### config.mk
export PLATFORM = asap7
export DESIGN_NAME = instr_fetch
export DESIGN_NICKNAME = d
export VERILOG_FILES = /design/src/rtl/instr_fetch.sv
export SDC_FILE = /design/constraint.sdc
export NUM_CORES = 1
export LEC_CHECK = 0
export BUFFER_PORTS_ARGS = -buffer_cell BUFx2_ASAP7_75t_R
export CORE_MARGIN = 0.5
export CORE_UTILIZATION = 38
export CORNER = TC
export DETAILED_ROUTE_END_ITERATION = 16
export HOLD_SLACK_MARGIN = 6.0
export PLACE_DENSITY = 0.64
export SLEW_MARGIN = 20
export SYNTH_ARGS = -nofsm -noshare
export SYNTH_HDL_FRONTEND = slang
export SYNTH_SLANG_ARGS = --single-unit
### constraint.sdc
# times in ps, capacitances in fF
create_clock -name clk -period 390 [get_ports clk]
set_input_delay 58.5 -clock clk [delete_from_list [all_inputs] [get_ports clk]]
set_output_delay 58.5 -clock clk [all_outputs]
set_load 3 [all_outputs]
### src/rtl/instr_fetch.sv
// Instruction fetch: PC, credit-limited imem reads, prefetch FIFO, redirect flush.
// Define INSTR_FETCH_PERF_CNT_EN to add the perf_fetched / perf_flushed counters.
module instr_fetch #(
    parameter int              PC_W     = 32,
    parameter int              DEPTH    = 4,
    parameter logic [PC_W-1:0] RESET_PC = '0,
    parameter int              PC_INC   = 4
) (
    input  logic            clk,
    input  logic            reset,
    output logic            imem_rd_en,
    output logic [PC_W-1:0] imem_addr,
    input  logic            imem_rvalid,
    input  logic [31:0]     imem_rdata,
    output logic [31:0]     instr,
    output logic            instr_valid,
    input  logic            instr_ready,
    input  logic            redirect,
    input  logic [PC_W-1:0] redirect_pc,
    input  logic            halt,
    output logic [PC_W-1:0] fetch_pc
`ifdef INSTR_FETCH_PERF_CNT_EN
   ,output logic [31:0]     perf_fetched,
    output logic [31:0]     perf_flushed
`endif
);

    localparam int AW = $clog2(DEPTH);
    localparam int CW = AW + 1;
    localparam logic [PC_W-1:0] INC     = PC_W'(PC_INC);
    localparam logic [CW:0]     CREDITS = (CW+1)'(DEPTH);

    typedef enum logic [1:0] {IDLE, RUN, HALTED} state_t;

    state_t          state;
    logic [PC_W-1:0] pc;
    logic [PC_W-1:0] resp_pc;
    logic [31:0]     data_q [DEPTH];
    logic [PC_W-1:0] pc_q   [DEPTH];
    logic [AW-1:0]   rd_ptr, wr_ptr;
    logic [CW-1:0]   count, outstanding, drop;
    logic [CW:0]     credit_used;
    logic            active, redir, empty, resp, dropping, push, pop, issue;

    assign active      = (state != IDLE);
    assign redir       = redirect & active;
    assign empty       = (count == '0);
    assign resp        = imem_rvalid & active & (outstanding != '0);
    assign dropping    = (drop != '0);
    assign push        = resp & ~dropping & ~redir;
    assign instr_valid = ~empty & ~redirect;
    assign pop         = instr_valid & instr_ready;
    // Words already buffered plus words still owed by memory must fit the FIFO.
    assign credit_used = {1'b0, count} + {1'b0, outstanding};
    assign issue       = (state == RUN) & ~halt & ~redirect & (credit_used < CREDITS);

    assign imem_rd_en = issue;
    assign imem_addr  = issue ? pc : '0;
    assign instr      = empty ? '0 : data_q[rd_ptr];
    assign fetch_pc   = empty ? '0 : pc_q[rd_ptr];

    always_ff @(posedge clk) begin
        if (push) begin
            data_q[wr_ptr] <= imem_rdata;
            pc_q[wr_ptr]   <= resp_pc;
        end
    end

    always_ff @(posedge clk or posedge reset) begin
        if (reset) begin
            state       <= IDLE;
            pc          <= RESET_PC;
            resp_pc     <= RESET_PC;
            rd_ptr      <= '0;
            wr_ptr      <= '0;
            count       <= '0;
            outstanding <= '0;
            drop        <= '0;
        end else begin
            unique case (state)
                IDLE:    state <= RUN;
                RUN:     if (!redir && halt) state <= HALTED;
                HALTED:  if (redir || !halt) state <= RUN;
                default: state <= IDLE;
            endcase

            if (redir)      pc <= redirect_pc;
            else if (issue) pc <= pc + INC;

            // Responses return in order, so the PC of the next kept word is implied.
            if (redir)     resp_pc <= redirect_pc;
            else if (push) resp_pc <= resp_pc + INC;

            if (issue && !resp)      outstanding <= outstanding + 1'b1;
            else if (!issue && resp) outstanding <= outstanding - 1'b1;

            if (redir)                 drop <= outstanding - CW'(resp);
            else if (resp && dropping) drop <= drop - 1'b1;

            if (redir) begin
                rd_ptr <= '0;
                wr_ptr <= '0;
                count  <= '0;
            end else begin
                if (push) wr_ptr <= wr_ptr + 1'b1;
                if (pop)  rd_ptr <= rd_ptr + 1'b1;
                count <= count + CW'(push) - CW'(pop);
            end
        end
    end

`ifdef INSTR_FETCH_PERF_CNT_EN
    // Flushed = words cleared from the FIFO plus responses thrown away after a redirect.
    always_ff @(posedge clk or posedge reset) begin
        if (reset) begin
            perf_fetched <= '0;
            perf_flushed <= '0;
        end else begin
            perf_fetched <= perf_fetched + 32'(pop);
            perf_flushed <= perf_flushed + (redir ? 32'(count) : 32'd0)
                                         + 32'(resp & (dropping | redir));
        end
    end
`else
    // Counters not built; behaviour is otherwise identical.
`endif

endmodule

# After elaboration in Yosys (flattened, before gate mapping)
# Memory sizes are Yosys's and may differ from the RTL's.
# Cells that the tools add are included.
# totals
output_inout_bits,98
regBits,79
n_memories,2
mem_bits_rw,256
romBits,0
latchBits,0
wordCells,82
in_bits,70
# op_classes
eq_ne,4
n_addsub,11
bitwise_logic,15
n_mul,0
reduce_logical,20
muxes,21
div,0
n_shift,0
magnitude_cmp,1
# memory_table
memory,words,width,read_ports,rd_ports_with_merged_regs,wr,line_no,source
data_q,4,32,1,0,1,38,logic [31:0] data_q [DEPTH];
pc_q,4,32,1,0,1,39,logic [PC_W-1:0] pc_q [DEPTH];
# op_table
operator,count
$mux W32,7
$add A32 B3 Y32 const B,2
$mux W3,5
$mux W2,6
$reduce_bool A2 Y1,6
$and A1 B1 Y1,10
$pmux W2 S3,1
$reduce_bool A3 Y1,2
$sub A3 B1 Y3,2
$sub A3 B1 Y3 const B,2
$not A1 Y1,5
$add A2 B1 Y2 const B,2
$add A3 B3 Y4,1
$logic_and A1 B1 Y1,4
$logic_not A1 Y1,4
$lt A4 B3 Y1 const B,1
$add A3 B1 Y3,1
$add A3 B1 Y3 const B,1
$logic_not A3 Y1,1
$eq A2 B1 Y1 const B,1
$eq A2 B2 Y1 const B,1
$logic_not A2 Y1,1
$mux W1,2
$ne A2 B1 Y1 const B,1
other kinds (3),3

# Longest topological paths before layout
# Gate-level depths: netlist of run 1.
# depth
word_depth,8
depth_mapped,11
ltp_nobuf,9

# Worst setup path before layout of run 1
# Ideal clock, no wire load.
# synth_timing
kind,reg2reg
startpoint,reg state[0]
endpoint,reg count[2]
n_path_buf,1
arrival_ps,331.4
setup_slack_ps,39.8
required_time_ps,371.2
setup_time_ps,18.8
path_stages_with_launch,11
path_cell_list,DFFASRHQNx1 -> NAND2x1 -> NAND2x1 -> BUFx2 -> NAND2x1 -> AND3x1 -> OAI21x1 -> FAx1 -> XNOR2x2 -> XNOR2x2 -> AND2x2
# synth_between
elab_chain_cells,8
word_cells_on_any_way,10
# synth_lines
element,line_no,source
from (decl),35,state_t state;
from (signal assigned),71,state <= IDLE;
from (signal assigned),81,IDLE: state <= RUN;
from (signal assigned),82,RUN: if (!redir && halt) state <= HALTED;
$reduce_bool A2 Y1 (*),45,assign active = (state != IDLE);
$and A1 B1 Y1 (2 in series),48,assign resp = imem_rvalid & active & (outstanding != '0);
$and A1 B1 Y1 (2 in series),50,assign push = resp & ~dropping & ~redir;
$add A3 B1 Y3,107,count <= count + CW'(push) - CW'(pop);
$sub A3 B1 Y3,107,
$mux W3 (*),100,if (redir) begin
to (signal assigned),107,
to (decl),41,"logic [CW-1:0] count, outstanding, drop;"
# Every way passes the cells marked *; elsewhere a longest branch is shown, timed or not.
# A chain may end at the register's enable or synchronous reset.

# Worst setup path after layout of run 1
# layout_timing
startpoint,reg state[0]
endpoint,out imem_addr[15]
# layout_between
elab_chain_cells,5
# layout_lines
element,line_no,source
$eq A2 B1 Y1,55,assign issue = (state == RUN) & ~halt & ~redirect & (credit_used < CREDITS);
$and A1 B1 Y1 (3 in series),55,
$mux W32,58,assign imem_addr = issue ? pc : '0;
to (decl),12,"output logic [PC_W-1:0] imem_addr,"
# Every way passes these cells.

==> results of run 1 <==
## logic make-up (layout without fill, tap and decap cells)
logic type                 Yosys count  after routing  synth area share
AOI/OAI and AO/OA                  534            534            0.2292
xor gates and xnor gates            49             49           0.03236
adders and majority gates            4              4          0.002762
buffers and inverters              319            527           0.08087
DFF                                333            333            0.4276
other                                1             77         0.0001801
and+or+nand+nor                    614            614            0.2271
## cell usage after synthesis (all sizes together)
library cell    n
OA222           1
OAI22           1
NAND3           3
NOR2          136
AOI21          66
DFFASRHQN      77
OA211         136
NOR3            2
AND2          110
AO32            1
OA31            1
DFFHQN        256
NAND2         202
OR2            13
BUF           167
AND5            1
OA22            1
AO31            2
MAJ             2
XOR2           41
AND3           43
OR3            48
OAI21          13
AND4            6
XNOR2           8
OR5            16
INV           152
FA              2
OA21          138
OR4            34
TIEHI           1
AO21          174
## area by class of cell
cell class                      count  area [um^2]  share of cell area
Multi-Input combinational cell   1201        122.4              0.4265
Sequential cell                   333        103.8              0.3618
Timing Repair Buffer              341        36.22              0.1262
Clock buffer                       29        7.173             0.02499
Tap cell                          233        6.794             0.02367
Inverter                          152        6.765             0.02357
Tie cell                           77        3.368             0.01173
Clock inverter                      4       0.3791            0.001321
Timing Repair inverter              1      0.05832           0.0002032
## worst max-delay path by stage
stage / to / slack (ps) / cells past startpoint
detailed placement: data_q[3][26]$_DFFE_PP_ / 28 / 7
global placement: data_q[3][30]$_DFFE_PP_ / 36 / 7
global route: imem_addr[7] / -25 / 6
CTS: imem_addr[27] / -11 / 6
finish: imem_addr[15] / -13 / 6
floorplan: count[2]$_DFF_PP0_ / 40 / 10
## registers in the layout, summed over array words and instances (netlist names), 3 cells and up
register	flops
outstanding	3
data_q	128
count	3
resp_pc	31
drop	3
pc	31
pc_q	128
## report_power, final
part	switching (uW)	leakage [uW]	internal (uW)
combinational	964	0.195	1180
clock	359	0.0114	386
sequential	204	0.0695	1430
total	1530	0.276	3000
## worst max-delay path, cell delays in order (launching register included)
cell	delay, ps
DFFASRHQNx1	62
BUFx3	24
OR5x1	55
OR2x6	39
INVx3	20
AND2x2	24
BUFx2	22
## per-stage QoR
step	cell area [um^2]	hold slack, ps	std cells	total power (uW)
6_report	287.0	12.46	2371	4525
5_1_grt	287.0	7.063	2371	4669
3_3_place_gp	260.1	53.09	2231	3438
3_5_place_dp	260.1	53.68	2231	3456
2_1_floorplan	246.2	52.06	1930	3095
4_1_cts	280.9	6.485	2356	4404
## repair_timing
action,CTS,global route
pin swaps,26,25
gates cloned,12,4
hold buffers,65,4
gates resized for setup,124,113
setup buffers,15,8
endpoints found under the hold margin,151,4
setup endpoints to repair,97,111
## per-layer routing
| layer | track usage | share of wire |
|---|---|---|
| M5 | 0.01033 | 0.015 |
| M3 | 0.1895 | 0.49 |
| M7 | 0 | 0 |
| M4 | 0.02541 | 0.091 |
| M6 | 0 | 0 |
| M2 | 0.2249 | 0.41 |
==> flow_metrics.py, run 1 <==
metrics = {
    "setup_path": {
        "startpoint": "state[0]$_DFFE_PP0P_",
        "reg2regPathDepth": 9,
        "cp-start-kind": "flip-flop",
        "reg2reg_to": "data_q[1][22]$_DFFE_PP_",
        "cp.required_ps": 332,
        "worstSetupPathType": "flip-flop to output port",
        "crit_arrival_ps": 345,
        "crit_path_end_kind": "output port",
        "r2r_setup_slack_ps": 23,
        "reg2reg_from": "outstanding[1]$_DFFE_PP0P_",
        "critical_path_peak_fanout": 8,
    },
    "timing": {
        "finalSetupViolCount": 84,
        "clock-skew-final_ps": 14.42,
        "fin_ws_ps": -13.43,
        "max_freq_mhz": 2479,
        "slew_violations": 0,
        "finalHoldViolations": 0,
        "worstMarginPinSlew_ps": 180.3,
        "setup_tns_ps": -524.6,
        "rsz0062_at_grt": "yes",
        "period_minus_slack_ps": 403.4,
        "maxSlewHeadroom": 0.4364,
        "fin_crit_sh": 1.034,
    },
    "status": {
        "status": "complete, but fails checks",
        "violations": "negative setup slack",
    },
    "die": {
        "dieArea_um2": 690.6,
        "die_h_um": 26.28,
        "row_count": 93,
        "start_util": 0.3835,
        "core_um2": 633.2,
        "die_width_um": 26.28,
        "ioPinCount": 168,
    },
    "clocking": {
        "path_clk_slew_ps": 19,
        "cts_max_path_buffers": 3,
        "cts_sinks": 333,
        "htree_levels": 1,
        "cts_buffers": 19,
        "clk_latency_ps": 94,
        "cts_tree": "done",
        "cts_root_buffer": "BUFx8",
    },
    "route": {
        "wl_m2_um": 2249,
        "drt-pass1-iter-count": 6,
        "postRouteAntennaNets": 0,
        "wl_m4_um": 504,
        "route.m3.wl_um": 2692,
        "drcViolationCount": 0,
        "drt_iter0_markers": 313,
        "wl_um": 5531,
        "num_vias": 17260,
        "via_per_inst": 7.280,
        "avgRoutedWirePerCell_um": 2.333,
    },
    "power": {
        "leakage_uw": 0.2762,
        "ir_drop_uv": 6014,
        "pwr_density_cell_nw_per_um2": 15770,
    },
    "synthesis": {
        "post-synth-top-area-cell": "DFFHQNx1",
        "synth_area_um2": 242.9,
        "synth_warnings": 1,
        "synth_cell_types": 36,
        "synth_seq_cells": 333,
        "synth_top_area_frac": 0.3074,
        "synth_seq_area_share": 0.4276,
        "postSynthCellCount": 1854,
        "synthTopCellsByArea": "DFFHQNx1 31%, DFFASRHQNx1 12%, NAND2x1 7.3%",
        "synth_area_per_cell_um2": 0.1310,
    },
    "grt": {
        "grt_pass1_vias": 15900,
        "overflow": 0,
        "grt_use_total": 0.09250,
        "grt_pass1_wl_um": 8386,
        "grt_max_degree": 74,
    },
    "min_path": {
        "hold_start": "imem_rdata[24]",
        "whs_path_depth": 3,
        "hold_end": "data_q[2][24]$_DFFE_PP_",
        "hp-class": "primary input to flip-flop",
    },
    "layout": {
        "area_growth_pct": 18.18,
        "antenna_cells": 0,
        "final_util": 0.4532,
        "drive_gt1_frac": 0.4139,
        "fillerInstances": 3070,
        "final_common_cell": "DFFHQNx1",
        "nets": 2198,
        "final_cell_mix": "256 x DFFHQNx1, 174 x AO21x1, 166 x BUFx2",
    },
    "place": {
        "gpl.final_weighted_congestion": 0.5352,
        "dp_slack_ps": 28.26,
        "dp_hpwl_um": 3456,
        "io_buffers": 167,
    },
    "run": {
        "max_cap_violations": 0,
    },
}
(Power assumes the default switching activity.)
==> run 2, diff against run 1 <==
--- a/config.mk
+++ b/config.mk
@@ -12,6 +12,7 @@
 export DETAILED_ROUTE_END_ITERATION = 16
 export HOLD_SLACK_MARGIN = 6.0
 export PLACE_DENSITY = 0.64
+export RECOVER_POWER = 50
 export SLEW_MARGIN = 20
 export SYNTH_ARGS = -nofsm -noshare
 export SYNTH_HDL_FRONTEND = slang
==> run 2 against run 1 <==
  * Sequential power is essentially flat
  * Critical path type unchanged
  * Global-route usage is the same
  * Utilization barely moved
  * Sequential share of layout area hardly changed
  * Worst hold slack got worse by 0.16 ps
  * The run ends with max-slew violations, negative setup slack unresolved
  * Sequential cell count unchanged
  * Final cell count unchanged
  * Highest routed layer unchanged
  * Non-clock buffer count stayed put
  * Critical endpoint is now imem_addr[7]
==> flow_metrics.py, run 2 (synthesized netlist as in run 1, its figures left out) <==
metrics = {
    "setup_path": {
        "cp-start-kind": "flip-flop",
        "max_stage_delay_ps": 63,
        "critPathMostFrequentCell": "BUFx3",
        "worst_path_max_delay_cell": "DFFASRHQNx1",
        "critical_path_peak_fanout": 8,
        "crit_arrival_ps": 345,
        "crit_chain": "BUFx3 -> OR5x1 -> OR2x6 -> BUFx12f -> NOR2x1 -> BUFx3",
        "worstSetupPathType": "flip-flop to output port",
        "crit_path_end_kind": "output port",
        "cp.required_ps": 332,
    },
    "grt": {
        "grt_max_degree": 74,
        "grt_pass1_wl_um": 8386,
        "grt_pass1_vias": 15900,
        "overflow": 0,
        "grt_use_total": 0.09250,
    },
    "power": {
        "leakage_uw": 0.2757,
        "swShare": 0.3374,
        "p_switching_uw": 1526,
        "ir_drop_uv": 6013,
        "pwr-share-clk": 0.165,
        "power_uw": 4524,
        "p_seq_frac": 0.361,
        "p_int_uw": 2997,
        "comb_power_share": 0.475,
        "pwr_density_cell_nw_per_um2": 15770,
    },
    "die": {
        "start_util": 0.3835,
        "die_h_um": 26.28,
        "core_um2": 633.2,
        "ioPinCount": 168,
        "dieArea_um2": 690.6,
        "row_count": 93,
        "die_width_um": 26.28,
    },
    "clocking": {
        "path_clk_slew_ps": 19,
        "clk_latency_ps": 94,
        "cts_tree": "done",
        "htree_levels": 1,
        "cts_buffers": 19,
        "cts_root_buffer": "BUFx8",
        "cts_max_path_buffers": 3,
        "cts_sinks": 333,
    },
    "timing": {
        "max_freq_mhz": 2477,
        "worstMarginPinSlew_ps": 323.4,
        "rsz0062_at_grt": "yes",
        "slew_violations": 20,
        "setup_tns_ps": -536.6,
        "finalHoldViolations": 0,
        "period_minus_slack_ps": 403.7,
        "maxSlewHeadroom": -0.01078,
        "clock-skew-final_ps": 14.69,
        "finalSetupViolCount": 84,
        "fin_ws_ps": -13.72,
        "fin_crit_sh": 1.035,
    },
    "place": {
        "io_buffers": 167,
        "dp_slack_ps": 28.26,
        "dp_hpwl_um": 3456,
        "gpl.final_weighted_congestion": 0.5352,
    },
    "layout": {
        "top_regs": "data_q (128), pc_q (128)",
        "final_cell_mix": "256 x DFFHQNx1, 174 x AO21x1, 172 x BUFx2",
        "fillerInstances": 3077,
        "area_growth_pct": 18.08,
        "nets": 2198,
        "final_util": 0.4529,
        "antenna_cells": 0,
        "drive_gt1_frac": 0.4125,
        "final_common_cell": "DFFHQNx1",
    },
    "route": {
        "route.m3.wl_um": 2693,
        "drcViolationCount": 0,
        "postRouteAntennaNets": 0,
        "drt-pass1-iter-count": 6,
        "via_per_inst": 7.272,
        "avgRoutedWirePerCell_um": 2.332,
        "wl_um": 5530,
        "drt_iter0_markers": 312,
        "wl_m2_um": 2238,
        "num_vias": 17240,
        "wl_m4_um": 512,
    },
    "run": {
        "max_cap_violations": 0,
    },
    "min_path": {
        "hp-class": "primary input to flip-flop",
    },
    "status": {
        "status": "complete, but fails checks",
        "violations": "max-slew violations, negative setup slack",
    },
}
==> run 2: path summary, 6_finish.rpt <==
path	from	end	slack [ps]	depth (start not counted)
max	state[0]$_DFFE_PP0P_	imem_addr[7]	-14	6
min	redirect_pc[22]	resp_pc[22]$_DFFE_PP0P_	12	3
max reg2reg	state[1]$_DFFE_PP0P_	data_q[1][22]$_DFFE_PP_	1	9
min reg2reg	pc_q[2][17]$_DFFE_PP_	pc_q[2][17]$_DFFE_PP_	54	1
max in group asynchronous	reset	resp_pc[0]$_DFFE_PP0P_	152	4
min in group asynchronous	reset	pc[3]$_DFFE_PP0P_	59	3
==> run 2: power by group through the flow <==
stage | Sequential (uW) | Clock [uW] | Combinational [uW]
6_report | 1630 | 745 | 2150
5_1_grt | 1640 | 779 | 2240
4_1_cts | 1630 | 752 | 2020
3_5_place_dp | 1660 | 0 | 1800
3_3_place_gp | 1650 | 0 | 1780
2_1_floorplan | 1620 | 0 | 1480
==> run 2: through the flow <==
step                      area, um^2  cells  hold slack (ps)
after floorplan                246.2   1930            52.06
after global placement         260.1   2231            53.09
after detailed placement       260.1   2231            53.68
after CTS                      280.9   2356            6.485
after global routing           286.8   2371            7.063
final                          286.8   2371            12.31
==> run 2: timing repair <==
| item | 4_1_cts | 5_1_grt |
|---|---|---|
| pin swaps | 26 | 25 |
| cloned | 12 | 4 |
| setup buffers | 15 | 8 |
| endpoints found under the hold margin | 151 | 4 |
| hold buffers | 65 | 4 |
| gates resized for setup | 124 | 113 |
| setup endpoints to repair | 97 | 111 |
==> run 2: critical path, delay by kind of cell (launching register included) <==
| family | cells | cell delay (ps) |
|---|---|---|
| flops | 1 | 63 |
| simple gates | 3 | 108 |
| buf+inv | 3 | 71 |
==> run 2: cell type report <==
| cell class | instances | area (um^2) | share of cell area |
|---|---|---|---|
| timing repair inverter | 1 | 0.05832 | 0.0002034 |
| clock buffer | 29 | 7.173 | 0.02501 |
| tap | 233 | 6.794 | 0.02369 |
| tie | 77 | 3.368 | 0.01174 |
| clock inverter | 4 | 0.3791 | 0.001322 |
| inverter | 152 | 6.751 | 0.02354 |
| timing repair buffer | 341 | 36.07 | 0.1258 |
| sequential | 333 | 103.8 | 0.3621 |
| multi-input combinational | 1201 | 122.3 | 0.4266 |
==> run 2: layer usage <==
metal,global-route usage,share of wire
M2,0.2249,0.40
M3,0.1895,0.49
M4,0.02541,0.093
M5,0.01033,0.015
M6,0,0
M7,0,0
==> run 3, diff against run 2 <==
--- a/config.mk
+++ b/config.mk
@@ -6,12 +6,14 @@
 export NUM_CORES = 1
 export LEC_CHECK = 0
 export BUFFER_PORTS_ARGS = -buffer_cell BUFx2_ASAP7_75t_R
+export CELL_PAD_IN_SITES_DETAIL_PLACEMENT = 1
+export CELL_PAD_IN_SITES_GLOBAL_PLACEMENT = 2
 export CORE_MARGIN = 0.5
 export CORE_UTILIZATION = 38
 export CORNER = TC
 export DETAILED_ROUTE_END_ITERATION = 16
 export HOLD_SLACK_MARGIN = 6.0
-export PLACE_DENSITY = 0.64
+export PLACE_DENSITY = 0.86
 export RECOVER_POWER = 50
 export SLEW_MARGIN = 20
 export SYNTH_ARGS = -nofsm -noshare
==> run 3 against run 2 <==
  * The flow finishes with violations (negative setup slack)
  * Utilization increased by 0.55 points
  * Final cell count increased by 1.0%
  * Register-to-register slack got worse by 14 ps
  * Critical endpoint is now data_q[0][25]$_DFFE_PP_
  * Highest routed layer unchanged
==> flow_metrics.py, run 3 (synthesized netlist as in run 1, its figures left out) <==
metrics = {
    "power": {
        "p_seq_frac": 0.346,
        "power_uw": 4693,
        "ir_drop_uv": 5232,
        "leakage_uw": 0.2806,
        "pwr_density_cell_nw_per_um2": 16170,
        "swShare": 0.3358,
        "pwr-share-clk": 0.170,
        "p_switching_uw": 1576,
        "p_int_uw": 3117,
        "comb_power_share": 0.484,
    },
    "setup_path": {
        "path_buf_inv": 4,
        "critical_path_peak_fanout": 50,
        "critPathMostFrequentCell": "BUFx3",
        "crit_path_end_kind": "flip-flop",
        "cp.required_ps": 470,
        "worstSetupPathType": "flip-flop to flip-flop",
        "worst_path_max_delay_cell": "DFFASRHQNx1",
        "crit_family": "simple AND/OR/NAND/NOR gates",
        "cp-start-kind": "flip-flop",
        "crit_chain": "BUFx3 -> BUFx3 -> NAND2x2 -> AND4x2 -> BUFx3 -> AND4x1 -> BUFx10 -> NOR2x1 -> AO21x1",
        "max_stage_delay_ps": 62,
        "crit_arrival_ps": 484,
    },
    "route": {
        "drt_iter0_markers": 293,
        "drt-pass1-iter-count": 4,
        "via_per_inst": 7.425,
        "wl_m2_um": 2491,
        "wl_m4_um": 436,
        "num_vias": 17780,
        "wl_um": 6047,
        "route.m3.wl_um": 3022,
        "drcViolationCount": 0,
        "avgRoutedWirePerCell_um": 2.525,
        "postRouteAntennaNets": 0,
    },
    "timing": {
        "fin_ws_ps": -13.16,
        "finalSetupViolCount": 46,
        "fin_crit_sh": 1.034,
        "worstMarginPinSlew_ps": 244.4,
        "max_freq_mhz": 2480,
        "clock-skew-final_ps": 9.132,
        "finalHoldViolations": 0,
        "period_minus_slack_ps": 403.2,
        "slew_violations": 0,
        "maxSlewHeadroom": 0.2361,
        "rsz0062_at_grt": "yes",
    },
    "grt": {
        "grt_max_degree": 83,
        "grt_use_total": 0.09919,
        "overflow": 0,
        "grt_pass1_vias": 16590,
        "grt_pass1_wl_um": 8951,
    },
    "layout": {
        "nets": 2220,
        "final_cells": 2395,
        "fillerInstances": 3940,
        "antenna_cells": 0,
        "drive_gt1_frac": 0.4103,
        "top_regs": "data_q (128), pc_q (128)",
        "final_common_cell": "DFFHQNx1",
        "area_growth_pct": 19.52,
        "final_cell_mix": "256 x DFFHQNx1, 187 x NAND2x1, 174 x AO21x1, 174 x BUFx2, 147 x INVx1",
    },
    "run": {
        "max_cap_violations": 0,
    },
    "clocking": {
        "path_clk_slew_ps": 18,
        "cts_root_buffer": "BUFx8",
        "cts_sinks": 333,
        "htree_levels": 1,
        "cts_tree": "done",
        "cts_max_path_buffers": 3,
        "cts_buffers": 20,
        "clk_latency_ps": 92,
    },
    "die": {
        "core_um2": 633.2,
        "die_h_um": 26.28,
        "dieArea_um2": 690.6,
        "row_count": 93,
        "die_width_um": 26.28,
        "ioPinCount": 168,
        "start_util": 0.3835,
    },
    "place": {
        "gpl.final_weighted_congestion": 0.5418,
        "io_buffers": 167,
        "dp_hpwl_um": 3572,
        "dp_cells": 2222,
        "dp_slack_ps": 2.812,
    },
    "status": {
        "violations": "negative setup slack",
        "status": "complete, but fails checks",
    },
    "min_path": {
        "hp-class": "primary input to flip-flop",
    },
}
run 3: cell types whose count changed in the layout (fill, tap and decap cells not counted), sizes merged:
cell	before	now
BUF	370	391
CKINVDC	0	1
INV	157	159
run 3: cell type report:
type,count,area [um^2],share of cell area
clock buffers,29,7.596,0.02617
clock inverters,7,0.9040,0.003114
inverters,152,6.765,0.02331
multi-input cells,1201,121.3,0.4178
flip-flops and latches,333,103.8,0.3577
well taps,233,6.794,0.02341
tie cells,77,3.368,0.01160
repair buffers,362,39.67,0.1367
repair inverters,1,0.05832,0.0002009
run 3: layer usage:
metal | global-route usage | vias to the layer above | part of all wire
M2 | 0.2405 | 10180 | 0.41
M5 | 0.01395 | 0 | 0.016
M4 | 0.01677 | 89 | 0.072
M6 | 0 | 0 | 0
M3 | 0.2097 | 840 | 0.50
M7 | 0 | - | 0
M1 | - | 6670 | -
run 3: worst register-to-register path, delay by kind of cell, from the launching register on:
| family | cells | stage delay (ps) |
|---|---|---|
| buffers and inverters | 4 | 105 |
| flip-flops | 1 | 62 |
| AO/OA/AOI/OAI | 1 | 27 |
| AND/OR/NAND/NOR | 4 | 198 |
run 3: path summary, 6_finish.rpt:
| check | from | to | slack [ps] | cells after the start |
|---|---|---|---|---|
| max reg2reg | state[0]$_DFFE_PP0P_ | data_q[0][25]$_DFFE_PP_ | -13 | 9 |
| min reg2reg | pc_q[2][19]$_DFFE_PP_ | pc_q[2][19]$_DFFE_PP_ | 53 | 1 |
| max in group asynchronous | reset | pc[11]$_DFFE_PP0P_ | 145 | 4 |
| min in group asynchronous | reset | state[1]$_DFFE_PP0P_ | 41 | 3 |
| min | redirect_pc[14] | resp_pc[14]$_DFFE_PP0P_ | 10 | 3 |
| max | state[0]$_DFFE_PP0P_ | data_q[0][25]$_DFFE_PP_ | -13 | 9 |
run 3: stage by stage:
| step | instance area, um^2 | util | setup TNS [ps] | hold WS, ps |
|---|---|---|---|---|
| floorplan | 246.2 | - | 0 | 52.06 |
| global placement | 259.5 | 0.4098 | 0 | 53.18 |
| detailed placement | 259.5 | 0.4098 | 0 | 53.68 |
| CTS | 279.9 | 0.4420 | -514.1 | 6.034 |
| global route | 290.3 | 0.4584 | -1104 | 5.838 |
| finish | 290.3 | 0.4584 | -336.3 | 10.08 |
run 3: timing repair:
| action | in CTS | in global routing |
|---|---|---|
| hold buffers | 86 | 7 |
| hold endpoints to repair | 186 | 14 |
| gates resized for setup | 92 | 173 |
| endpoints found under the setup margin | 98 | 133 |
| setup buffers | 9 | 14 |
| pin swaps | 4 | 20 |
| gates cloned | 8 | 13 |
run 3: power by group through the flow:
stage,clock [uW],combinational [uW],sequential [uW]
floorplan,0,1480,1620
detailed placement,0,1790,1660
finish,796,2270,1620
global route,830,2370,1640
global placement,0,1770,1650
CTS,802,1920,1620
